### config.mk
export PLATFORM = ihp-sg13g2
export DESIGN_NAME = status_led_ctrl
export DESIGN_NICKNAME = d
export VERILOG_FILES = /design/src/rtl/cpu_board_pkg.sv /design/src/rtl/led_pwm_gen.sv /design/src/rtl/status_led_ctrl.sv
export SDC_FILE = /design/constraint.sdc
export NUM_CORES = 1
export LEC_CHECK = 0
export ABC_AREA = 0
export BUFFER_PORTS_ARGS = -buffer_cell sg13g2_buf_1
export CAP_MARGIN = 15
export CORE_AREA = 18 18 221 224
export CTS_CLUSTER_SIZE = 4
export DETAILED_ROUTE_END_ITERATION = 6
export DIE_AREA = 0 0 239 242
export GPL_ROUTABILITY_DRIVEN = 1
export PLACE_DENSITY = 0.51
export SETUP_SLACK_MARGIN = 0.3
export SKIP_CTS_REPAIR_TIMING = 1
export SLEW_MARGIN = 20
export SYNTH_ARGS = -nofsm -noshare
export SYNTH_HDL_FRONTEND = slang
export SYNTH_HIERARCHICAL = 1
export SYNTH_SLANG_ARGS = --single-unit
### constraint.sdc
create_clock -name clk -period 1.5 [get_ports clk]
set_clock_uncertainty 0.05 [all_clocks]
set_input_delay 0.15 -clock clk [delete_from_list [all_inputs] [get_ports clk]]
set_output_delay 0.15 -clock clk [all_outputs]
set_load 0.03 [all_outputs]
### src/rtl/cpu_board_pkg.sv
// rtl/cpu_board_pkg.sv - shared state encoding and LED-to-RGB channel mapping
package cpu_board_pkg;

  // Encoding is visible on the status port, so the values are fixed.
  typedef enum logic [1:0] {
    ST_HOLD  = 2'b00,
    ST_RUN   = 2'b01,
    ST_HALT  = 2'b10,
    ST_STALL = 2'b11
  } state_t;

  // Bit positions in the RGB vector, numbered as the RGB driver pins.
  localparam int RGB_CH_GREEN = 0;
  localparam int RGB_CH_BLUE  = 1;
  localparam int RGB_CH_RED   = 2;

  // Which channels light up in each state; lit is the PWM phase,
  // act the retire activity bit, blink the slow blink phase.
  function automatic logic [2:0] led_rgb(input state_t st, input logic lit,
                                         input logic act, input logic blink);
    logic [2:0] rgb;
    rgb = '0;
    case (st)
      ST_HOLD:  rgb[RGB_CH_RED] = lit;
      ST_RUN: begin
        rgb[RGB_CH_RED]   = lit;
        rgb[RGB_CH_GREEN] = lit & act;
      end
      ST_HALT:  rgb[RGB_CH_BLUE] = lit;
      ST_STALL: rgb[RGB_CH_RED] = lit & blink;
      default:  rgb = '0;
    endcase
    return rgb;
  endfunction

endpackage

### src/rtl/led_pwm_gen.sv
// rtl/led_pwm_gen.sv - free-running brightness PWM counter and blink phase
module led_pwm_gen #(
  parameter int PWM_BITS   = 8,
  parameter int BLINK_BITS = 22
) (
  input  logic                clk,
  input  logic                reset,
  output logic [PWM_BITS-1:0] pwm_cnt,
  output logic                blink
);

  // Power-up values match the reset values so the board self-starts.
  logic [PWM_BITS-1:0]   pwm_q   = '0;
  logic [BLINK_BITS-1:0] blink_q = '0;

  // Both counters free-run and wrap; blink is the slow counter's MSB.
  always_ff @(posedge clk) begin
    if (reset) begin
      pwm_q   <= '0;
      blink_q <= '0;
    end else begin
      pwm_q   <= pwm_q + 1'b1;
      blink_q <= blink_q + 1'b1;
    end
  end

  assign pwm_cnt = pwm_q;
  assign blink   = blink_q[BLINK_BITS-1];

endmodule

### src/rtl/status_led_ctrl.sv
// rtl/status_led_ctrl.sv - CPU reset sequencer with halt/stall detection and RGB status LED
module status_led_ctrl
  import cpu_board_pkg::*;
#(
  parameter logic [23:0] RESET_CYCLES = 24'hFFFFFF,
  parameter logic [31:0] HALT_PC      = 32'h00000010,
  parameter int          STALL_CYCLES = 1000000,
  parameter int          PWM_BITS     = 8,
  parameter int unsigned BRIGHT       = 32'h20,
  parameter int          BLINK_BITS   = 22,
  parameter int          ACT_BIT      = 4
) (
  input  logic        clk,
  input  logic        reset,
  input  logic [31:0] cpu_pc,
  input  logic        cpu_reg_wr,
  output logic        cpu_reset,
  output logic        pwm_red,
  output logic        pwm_green,
  output logic        pwm_blue,
  output logic [1:0]  status,
  output logic        halted
);

  localparam int              SW         = $clog2(STALL_CYCLES + 1);
  localparam logic [SW-1:0]   STALL_LAST = SW'(STALL_CYCLES - 1);

  // Power-up values equal the reset values so reset may be tied low.
  state_t        state       = ST_HOLD;
  logic [23:0]   hold_cnt    = RESET_CYCLES;
  logic          cpu_reset_q = 1'b1;
  logic [31:0]   pc_prev     = '0;
  logic [SW-1:0] stall_cnt   = '0;
  logic [15:0]   retire_cnt  = '0;
  logic [2:0]    led_q       = '0;

  logic [PWM_BITS-1:0] pwm_cnt;
  logic                blink;
  logic                lit;

  led_pwm_gen #(
    .PWM_BITS   (PWM_BITS),
    .BLINK_BITS (BLINK_BITS)
  ) u_pwm_gen (
    .clk     (clk),
    .reset   (reset),
    .pwm_cnt (pwm_cnt),
    .blink   (blink)
  );

  assign lit = (32'(pwm_cnt) < BRIGHT);

  // Main FSM: hold the CPU in reset, then watch for halt or a stuck PC.
  always_ff @(posedge clk) begin
    if (reset) begin
      state       <= ST_HOLD;
      hold_cnt    <= RESET_CYCLES;
      cpu_reset_q <= 1'b1;
    end else begin
      case (state)
        ST_HOLD: begin
          if (hold_cnt == '0) begin
            state       <= ST_RUN;
            cpu_reset_q <= 1'b0;
          end else begin
            hold_cnt <= hold_cnt - 1'b1;
          end
        end
        ST_RUN: begin
          // Halt is tested first so it wins over a simultaneous stall.
          if (cpu_pc == HALT_PC)
            state <= ST_HALT;
          else if (stall_cnt == STALL_LAST)
            state <= ST_STALL;
        end
        default: state <= state;
      endcase
    end
  end

  // Count consecutive RUN cycles with an unchanged PC, saturating at the trip value.
  always_ff @(posedge clk) begin
    if (reset) begin
      pc_prev   <= '0;
      stall_cnt <= '0;
    end else begin
      pc_prev <= cpu_pc;
      if (state != ST_RUN || cpu_pc != pc_prev)
        stall_cnt <= '0;
      else if (stall_cnt != STALL_LAST)
        stall_cnt <= stall_cnt + 1'b1;
    end
  end

  // Retired register writes while running; one bit of it drives the activity LED.
  always_ff @(posedge clk) begin
    if (reset)
      retire_cnt <= '0;
    else if (state == ST_RUN && cpu_reg_wr)
      retire_cnt <= retire_cnt + 1'b1;
  end

  // Registered LED pins, one cycle behind state and counters.
  always_ff @(posedge clk) begin
    if (reset)
      led_q <= '0;
    else
      led_q <= led_rgb(state, lit, retire_cnt[ACT_BIT], blink);
  end

  assign cpu_reset = cpu_reset_q;
  assign status    = state;
  assign halted    = (state == ST_HALT);
  assign pwm_red   = led_q[RGB_CH_RED];
  assign pwm_green = led_q[RGB_CH_GREEN];
  assign pwm_blue  = led_q[RGB_CH_BLUE];

endmodule

# Yosys cells after proc, flatten, opt, wreduce, memory -nomap -nowiden
# Cells that the tools add are included.
dict set report op_classes {
  add_sub_neg 5
  order_cmp 1
  eq_ne 10
  n_mux 5
  bitwise 5
  n_reduce_logical 12
}
# cell count
set op_table {}
lappend op_table {{32-bit by 5-bit == test with 1-bit output, second input constant} 1}
lappend op_table {{32-bit != test} 1}
lappend op_table {{24-bit zero test} 1}
lappend op_table {{24-bit by 1-bit subtractor with 24-bit output, second input constant} 1}
lappend op_table {{22-bit by 1-bit adder with 22-bit output, second input constant} 1}
lappend op_table {{20-bit by 1-bit adder with 20-bit output, second input constant} 1}
lappend op_table {{20-bit == test, second input constant} 1}
lappend op_table {{20-bit != test, second input constant} 1}
lappend op_table {{16-bit by 1-bit adder with 16-bit output, second input constant} 1}
lappend op_table {{8-bit by 1-bit adder with 8-bit output, second input constant} 1}
lappend op_table {{8-bit by 6-bit less-than comparator with 1-bit output, second input constant} 1}
lappend op_table {{2-bit OR reduction} 4}
lappend op_table {{2-bit 2-to-1 mux} 3}
lappend op_table {{2-bit == test, second input constant} 2}
lappend op_table {{2-bit case mux with 2 select lines} 1}
lappend op_table {{2-bit AND reduction} 2}
lappend op_table {{3-bit != test, second input constant} 1}
lappend op_table {{1-bit inverter} 3}
lappend op_table {{3-bit AND reduction} 1}
lappend op_table {{1-bit bitwise AND} 2}
lappend op_table {{2-bit by 1-bit == test with 1-bit output, second input constant} 1}
lappend op_table {{2-bit zero test} 1}
lappend op_table {{2-bit by 1-bit != test with 1-bit output, second input constant} 1}
lappend op_table {{2-bit != test, second input constant} 1}
lappend op_table {{other kinds (4)} 4}
dict set report word_totals {
  regBits 128
  inputBits 35
}

# Longest topological paths before layout
# Gate-level depths: netlist of run 1.
dict set report logic_depth {
  depth_word 4
  depth_mapped 7
}

# Modules after synthesis
# Netlist of run 1, hierarchy kept.
# module instances cells_per_inst area_per_inst_um2 seq_area_each_um2
set modules_own_cells {}
lappend modules_own_cells {status_led_ctrl 1 403 7506.2 4262.0}
lappend modules_own_cells {led_pwm_gen 1 140 2645.4 1469.7}

# Worst setup path before layout of run 1
# Ideal clock, no wire load.
dict set report synth_path {
  kind {register to register}
  startpoint {reg state[0] (netlist: status[0])}
  endpoint {reg hold_cnt[19]}
  setup_ns 0.121
  arrival_ns 1.151
  path_slack_ns 0.178
  path_stages_with_launch 7
  path_buffers 1
  period_less_slack_ns 1.322
  path_cell_list {dfrbpq_1 -> buf_2 -> nor2_1 -> nand4_1 -> or2_2 -> or4_1 -> nand3_1}
}
dict set report synth_via {
  elab_chain_len 2
}
# item line
set synth_lines {}
lappend synth_lines {{from (decl)} status_led_ctrl.sv:29} ;# state_t state = ST_HOLD;
lappend synth_lines {{from (signal assigned)} status_led_ctrl.sv:76} ;# default: state <= state;
lappend synth_lines {{2-bit zero test} status_led_ctrl.sv:60} ;# case (state)
lappend synth_lines {{2-bit AND reduction (no line)} --}
lappend synth_lines {{to (signal assigned)} status_led_ctrl.sv:66} ;# hold_cnt <= hold_cnt - 1'b1;
lappend synth_lines {{to (decl)} status_led_ctrl.sv:30} ;# logic [23:0] hold_cnt = RESET_CYCLES;
# Every way passes these cells.
# A chain may end at the register's enable or synchronous reset.

# Worst setup path in the final report of run 1
dict set report layout_path {
  startpoint {reg pc_prev[25]}
  endpoint {reg stall_cnt[7]}
}
dict set report layout_via {
  elab_chain_len 3
}
# item line
set layout_lines {}
lappend layout_lines {{from (decl)} status_led_ctrl.sv:32} ;# logic [31:0] pc_prev = '0;
lappend layout_lines {{from (signal assigned)} status_led_ctrl.sv:87} ;# pc_prev <= cpu_pc;
lappend layout_lines {{32-bit != test} status_led_ctrl.sv:88} ;# if (state != ST_RUN || cpu_pc != pc_prev)
lappend layout_lines {{1-bit logical OR} status_led_ctrl.sv:88}
lappend layout_lines {{2-bit OR reduction (no line)} --}
lappend layout_lines {{to (signal assigned)} status_led_ctrl.sv:91} ;# stall_cnt <= stall_cnt + 1'b1;
lappend layout_lines {{to (decl)} status_led_ctrl.sv:33} ;# logic [SW-1:0] stall_cnt = '0;
# Every way passes these cells.

==> metrics.txt, run 1 <==
status finished, violations left; core footprint 41300 um^2; Final setup violation count 0; number of library cell types mapped by synthesis 33; register area share after synthesis 0.565; worst-skew pair later-pin latency 0.36 ns; Initial Util 0.246; GPL Wtd Cong 0.492; Ant. Diodes 0; Clock transition at path regs 0.02 ns; Vias/cell 5.02; final WL 17.6 mm; tapcell count 0; failing checks fanout limit; final slew viol count 0; most frequent cells in the layout tiehi, dfrbpq_1, buf_1, nor2_1, xnor2_1; worst hold path class primary input to flop; Area Overhead vs Synth 40.7%; kind of critical path flop to flop; drt first-iter violations 94; root buffer cell buf_8; post-place setup slack 0.0601 ns; mapped cell area 10200 um^2; Critical Path AT 1.52 ns; Placement Rows 54; Syn Area/Cell 18.7 um^2; Die H 242 um; initial antenna violation count 0; aggregate negative setup slack 0 ns; pins over their fanout limit 1; Primary FF master, synth dfrbpq_1; Post-DP HPWL 12.2 mm; maximum root-to-sink buffer count 3; Setup WS post-layout 0.179 ns; nets@finish 886; antenna viol nets, final 0; unrepaired setup endpoints after global routing yes; share of cells above drive strength 1 0.152; Port Buffer Count 41; vias 4319; Peak VDD IR 10300 uV; Total Routing Usage GR 0.0396; clock buffer count from CTS 49; Die X 239 um; Final Hold Vio Count 0; CTS tree built; htree depth 5; first-pass GRT wire length 26.7 mm; Lkg Pwr 1770 nW; worst rel slew slack 0.900; crit-path max FO 7; fmax 757 MHz; vias in the first global route 4402; CTS Sinks 117; power density cells 624 nW/um^2; Mapped Cells 543; Tcrit/Tclk final 0.881; critical path required time 1.69 ns; die area 57800 um^2; placed insts 718; commonest non-fill, non-tap cell in the layout tiehi; largest net degree at the start of global routing 17; Max Cap Viol 0; total congestion overflow 0; drt wl/cell 20.4 um; DRT Pass-1 Iters 4; minimum clock period 1.32 ns; warnings from Yosys 4; #FFs+latches synth 117; CP Capture Type flop; I/O pin count 42; Worst Setup Start Kind flop; DR DRC count 0; final non-filler cell total 861; worst-margin pin slew 0.251 ns
## registers in the layout, indices dropped and copies added (netlist names)
signal,cells
cpu_reset,1
hold_cnt,24
u_pwm_gen/pwm_cnt,8
pc_prev,32
led_q,3
stall_cnt,20
retire_cnt,5
u_pwm_gen/blink_q,22
status,2
## logic make-up after synthesis
group,Yosys count,synth area share
flip-flops,117,0.565
AND/OR/NAND/NOR,274,0.255
other,2,0.00143
AO/OA/AOI/OAI,38,0.0366
XOR/XNOR,75,0.107
buffers and inverters,29,0.0207
multiplexers,8,0.0143
## report_power, final
| part | internal, mW | total [mW] | switching, mW |
|---|---|---|---|
| Sequential | 4.20 | 4.22 | 0.0220 |
| Clock | 3.18 | 4.42 | 1.24 |
| Combinational | 0.129 | 0.264 | 0.134 |
| Total | 7.52 | 8.91 | 1.40 |
## cell type report
cell class / instances / area, um^2
tie: 117 / 849
sequential: 117 / 5750
inverter: 11 / 65.3
timing repair buffer: 160 / 1670
clock inverter: 11 / 59.9
clock buffer: 50 / 1510
multi-input combinational: 395 / 4370
fill: 2680 / 27100
## metrics by stage
step / hold WS [ns] / total power, mW / cell area (um^2) / util
after global placement: 0.246 / 4.46 / 11400 / 0.277
final: 0.0872 / 8.91 / 14300 / 0.345
after CTS: -0.107 / 8.93 / 13000 / 0.315
after detailed placement: 0.242 / 4.46 / 11400 / 0.277
after floorplan: 0.190 / 4.38 / 11000 / -
after global routing: 0.0928 / 9.20 / 14300 / 0.345
## worst paths after layout
kind,end,depth (start not counted),slack [ns],from
setup / recovery,stall_cnt[7],8,0.18,pc_prev[25]
hold / removal,led_q[1],3,0.09,reset
setup reg to reg,stall_cnt[7],8,0.18,pc_prev[25]
hold reg to reg,led_q[0],2,0.26,retire_cnt[4]
## cells in the mapped netlist (8+ instances only)
master / count / area, um^2
a21oi_1: 11 / 99.8
buf_1: 15 / 109
dfrbpq_1: 117 / 5730
inv_1: 11 / 59.9
mux2_1: 8 / 145
nand2_1: 35 / 254
nand3_1: 29 / 263
nand4_1: 31 / 337
nor2_1: 67 / 486
nor2b_1: 37 / 336
nor3_1: 14 / 127
nor4_1: 14 / 152
nor4_2: 8 / 174
o21ai_1: 20 / 181
xnor2_1: 40 / 581
xor2_1: 35 / 508
## worst max-delay path: stages, from the launching register on
cell	delay (ns)
dfrbpq_1	0.17
xnor2_1	0.09
nand4_1	0.24
nor4_2	0.17
nand3_1	0.15
buf_8	0.13
buf_8	0.08
buf_16	0.07
nor2_1	0.05
## routing by layer
layer   global-route usage  routed length (um)  share of wire  vias up
Metal2              0.0916                9500           0.54     1809
Metal5                   0                   0              0        -
Metal4                   0                  82         0.0047        0
Metal1                   -                   -              -     2490
Metal3              0.0691                7980           0.45       20
Power figures use the tool's default switching activity.
==> inputs of run 2 (changes only) <==
CORE_AREA = 18 18 151 154   (was 18 18 221 224)
DIE_AREA = 0 0 169 172   (was 0 0 239 242)
PLACE_DENSITY = 0.91   (was 0.51)
==> run 2 against run 1 <==
The run ends with fanout limit, setup timing unresolved. Register-to-register slack worse by 0.18 ns. Sequential cell count stayed put. Critical path depth is 1 lower. Clock power is 39% lower. Largest power group is now sequential cells.
==> metrics.txt, run 2 (same netlist as run 1, synthesis figures left out) <==
status finished, violations left; failing checks fanout limit, setup timing; Worst Setup Start Kind flop; aggregate negative setup slack -0.000546 ns; die area 29100 um^2; Setup WS post-layout -0.000546 ns; DRT Pass-1 Iters 5; largest net degree at the start of global routing 17; tapcell count 0; DR DRC count 0; placed insts 709; Vias/cell 6.39; vias in the first global route 4421; final slew viol count 0; vias 5602; final hold slack 0.00415 ns; CP Capture Type flop; fmax 666 MHz; unrepaired setup endpoints after global routing yes; crit-path max FO 5; Ant. Diodes 0; Final setup violation count 1; Total Routing Usage GR 0.0830; Die H 172 um; Tot Pwr 7.22 mW; largest register by flop count pc_prev; share of cells above drive strength 1 0.171; final core utilization 0.786; GPL Wtd Cong 0.504; design area 13800 um^2; max reg flops 32; critical path required time 1.74 ns; drt first-iter violations 406; I/O pin count 42; Critical Path AT 1.74 ns; Placed Instance Area 11400 um^2; CTS tree built; power density cells 524 nW/um^2; Final Hold Vio Count 0; CTS Sinks 117; pins over their fanout limit 1; worst-margin pin slew 0.287 ns; Port Buffer Count 41; first-pass GRT wire length 27.9 mm; drt wl/cell 30.2 um; Area Overhead vs Synth 35.7%; post-place setup slack 0.0567 ns; nets@finish 901; antenna viol nets, final 0; most frequent cells in the layout buf_1, tiehi, dfrbpq_1, nor2_1, xnor2_1; worst rel slew slack 0.885; final non-filler cell total 876; total congestion overflow 0; final WL 26.5 mm; htree depth 5; Die X 169 um; Initial Util 0.579; worst hold path class primary input to flop; Lkg Pwr 342 nW; kind of critical path flop to flop; Peak VDD IR 5340 uV; core footprint 17500 um^2; Post-DP HPWL 12.2 mm; root buffer cell buf_4; minimum clock period 1.50 ns; Tcrit/Tclk final 1.00; maximum root-to-sink buffer count 3; Max Cap Viol 0; clock buffer count from CTS 49; initial antenna violation count 0; worst-skew pair later-pin latency 0.44 ns; Placement Rows 35; biggest regs pc_prev x32, hold_cnt x24, u_pwm_gen/blink_q x22; commonest non-fill, non-tap cell in the layout buf_1; Clock transition at path regs 0.04 ns
[run 2: cell count changes in the layout (fill, tap and decap cells not counted), moves of 11 or more]
cell and delta:
buf_1 +17, dfrbpq_2 +11, dfrbpq_1 -11, buf_16 -17
buf_8 -18, buf_4 +36
[run 2: per-layer routing]
metal / global-route usage / wire length [um] / up-vias / part of all wire
Metal1: - / - / 2512 / -
Metal2: 0.238 / 14500 / 2625 / 0.55
Metal3: 0.110 / 8550 / 461 / 0.32
Metal4: 0.00209 / 3350 / 4 / 0.13
Metal5: 0 / 46 / - / 0.0017
[run 2: worst max-delay path, cell delays in order (launching register included)]
cell	delay, ns
dfrbpq_2	0.20
nor4_2	0.21
buf_1	0.13
nand4_1	0.13
buf_2	0.14
nor4_2	0.21
xnor2_1	0.15
nand2_1	0.13
[run 2: final timing paths]
kind	startpoint	to	slack (ns)	cells after the start
max	hold_cnt[2]	hold_cnt[21]	-0.0005	7
min	reset	u_pwm_gen/pwm_cnt[1]	0.004	3
max reg2reg	hold_cnt[2]	hold_cnt[21]	-0.0005	7
min reg2reg	retire_cnt[4]	led_q[0]	0.27	2
[run 2: layout make-up]
class                           count  area, um^2
Clock buffer                       50         864
Clock inverter                     11        59.9
Fill cell                         612        3750
Inverter                           11        59.9
Multi-Input combinational cell    395        4420
Sequential cell                   117        5770
Tie cell                          117         849
Timing Repair Buffer              175        1750
[run 2: power by group]
part	switching, mW	internal, mW
registers	0.0272	4.19
clock network	1.10	1.61
logic	0.163	0.130
==> inputs of run 3 (changes only) <==
ABC_AREA = 1   (was 0)
CORE_AREA = 18 18 149 152   (was 18 18 151 154)
DIE_AREA = 0 0 167 170   (was 0 0 169 172)
==> run 3 against run 2 <==
The run still ends with fanout limit, setup timing unresolved. Critical path type unchanged. Cell count up 11%. Critical path depth up 6. Core utilization up 3.8 points. Maximum frequency down 24%. Sequential share of layout area down 1.4 points. Sequential cell count unchanged. Critical endpoint is now u_pwm_gen/blink_q[20]. Largest power group unchanged. First-iteration DRC count up 57%. Synthesized cell count up 11%. Non-clock buffer count up 32. Area after synthesis down 2.9%.
==> metrics.txt, run 3 <==
kind of critical path flop to flop; #FFs+latches synth 117; vias 5954; share of cells above drive strength 1 0.254; fmax 509 MHz; pins over their fanout limit 1; Tot Pwr 7.21 mW; root buffer cell buf_4; most frequent cell after synthesis dfrbpq_1; Clock transition at path regs 0.04 ns; worst-margin pin slew 0.255 ns; die area 28400 um^2; largest net degree at the start of global routing 17; crit-path max FO 3; Post-DP HPWL 12.4 mm; maximum root-to-sink buffer count 3; clock buffer count from CTS 49; drt wl/cell 28.1 um; aggregate negative setup slack -8.85 ns; GPL Wtd Cong 0.511; CTS Sinks 117; Worst Setup Start Kind flop; setup slack, reg-to-reg -0.47 ns; Setup WS post-layout -0.465 ns; status finished, violations left; tapcell count 0; worst rel slew slack 0.898; largest register by flop count pc_prev; Final Hold Vio Count 0; Peak VDD IR 9970 uV; Max Cap Viol 0; worst-skew pair later-pin latency 0.43 ns; CP Capture Type flop; biggest regs pc_prev x32, hold_cnt x24, u_pwm_gen/blink_q x22; Ant. Diodes 0; Syn Area/Cell 16.3 um^2; number of library cell types mapped by synthesis 32; DR DRC count 0; nets@finish 999; unrepaired setup endpoints after global routing yes; critical path required time 1.75 ns; Primary FF master, synth dfrbpq_1; minimum clock period 1.97 ns; worst hold path class primary input to flop; Area contributors post-synth dfrbpq_1, nor2_1, inv_1, nor3_1, nand2_1; power density cells 507 nW/um^2; worst r2r dst u_pwm_gen/blink_q[20]; antenna viol nets, final 0; core footprint 17300 um^2; Port Buffer Count 41; Die X 167 um; register area share after synthesis 0.581; Initial Util 0.571; drt first-iter violations 636; final core utilization 0.824; Worst R2R Start u_pwm_gen/blink_q[3]; Yosys top cell area share 0.581; Reg2Reg Depth 13; htree depth 5; CTS tree built; first-pass GRT wire length 29.2 mm; Area Overhead vs Synth 44.3%; commonest non-fill, non-tap cell in the layout buf_1; total congestion overflow 0; max reg flops 32; final WL 27.4 mm; most frequent cells in the layout buf_1, tiehi, dfrbpq_1, inv_1, nor2_1; Tcrit/Tclk final 1.31; Total Routing Usage GR 0.0892; Placement Rows 35; initial antenna violation count 0; Lkg Pwr 317 nW; Vias/cell 6.11; warnings from Yosys 4; failing checks fanout limit, setup timing; Mapped Cells 605; DRT Pass-1 Iters 5; HP Start reset; worst hold path depth 3; mapped cell area 9860 um^2; Die H 170 um; Worst Hold Path EP retire_cnt[1]; Final setup violation count 43; vias in the first global route 4661; Post-synth top cells dfrbpq_1, inv_1, nor2_1; Critical Path AT 2.21 ns; final slew viol count 0; Synth area leader dfrbpq_1; I/O pin count 42
run 3: cell count changes in the layout (fill, tap and decap cells not counted), sizes merged, moves of 9 or more:
cell | previous run | this run
nand3 | 29 | 18
nand4 | 31 | 18
nor2b | 37 | 15
buf | 191 | 225
xnor2 | 40 | 21
xor2 | 35 | 1
inv | 22 | 114
nand2 | 36 | 52
nor4 | 22 | 13
nor3 | 14 | 56
nor2 | 68 | 102
run 3: worst max-delay path: stages (launching register included):
cell	delay, ns
dfrbpq_1	0.20
inv_1	0.05
nor3_2	0.13
nand4_1	0.21
nor3_2	0.12
nand4_1	0.20
nor3_2	0.13
nand4_1	0.12
buf_2	0.12
nor3_2	0.14
buf_2	0.13
and2_2	0.11
nor2_2	0.04
nor2_1	0.07
run 3: worst max-delay path by stage:
| stage | from | cells after the start | endpoint | slack [ns] |
|---|---|---|---|---|
| 6_report | u_pwm_gen/blink_q[3] | 13 | u_pwm_gen/blink_q[20] | -0.47 |
| 3_5_place_dp | u_pwm_gen/blink_q[2] | 11 | u_pwm_gen/blink_q[21] | -0.26 |
| 5_1_grt | u_pwm_gen/blink_q[3] | 13 | u_pwm_gen/blink_q[20] | -0.52 |
| 3_3_place_gp | u_pwm_gen/blink_q[2] | 11 | u_pwm_gen/blink_q[21] | -0.09 |
| 4_1_cts | u_pwm_gen/blink_q[2] | 11 | u_pwm_gen/blink_q[21] | -0.34 |
| 2_1_floorplan | u_pwm_gen/blink_q[1] | 11 | u_pwm_gen/blink_q[21] | -0.22 |
run 3: area by class of cell:
cell class	instances	area [um^2]
Fill cell	549	3050
Clock inverter	11	59.9
Clock buffer	51	871
Sequential cell	117	5760
Multi-Input combinational cell	369	3860
Tie cell	117	849
Timing Repair Buffer	207	2180
Inverter	103	648
run 3: layer usage:
layer	wire length [um]	part of all wire	up-vias	GRT usage
Metal5	37	0.0014	-	0
Metal1	-	-	2654	-
Metal3	8670	0.32	560	0.111
Metal4	4370	0.16	6	0.00279
Metal2	14300	0.52	2734	0.264
run 3: metrics by stage:
stage	hold WS [ns]	worst slack (ns)	std cells	cell area, um^2
2_1_floorplan	0.190	-0.224	720	10800
3_3_place_gp	0.206	-0.0919	805	11400
3_5_place_dp	0.221	-0.261	805	11400
4_1_cts	-0.158	-0.344	867	12300
5_1_grt	0.0781	-0.515	975	14200
6_report	0.0840	-0.465	975	14200
run 3: kinds of logic (layout without fill, tap and decap cells):
logic type      count (synthesis)  after routing  synth area share
other cells                     2            117           0.00147
xor+xnor                       22             22            0.0324
compound gates                 52             52            0.0524
buf+inv                       117            372            0.0697
simple gates                  295            295             0.263
flops                         117            117             0.581
run 3: where the power goes:
group          switching [mW]  total [mW]  internal, mW
logic                   0.179       0.298         0.119
registers              0.0241        4.21          4.19
clock network            1.08        2.70          1.62
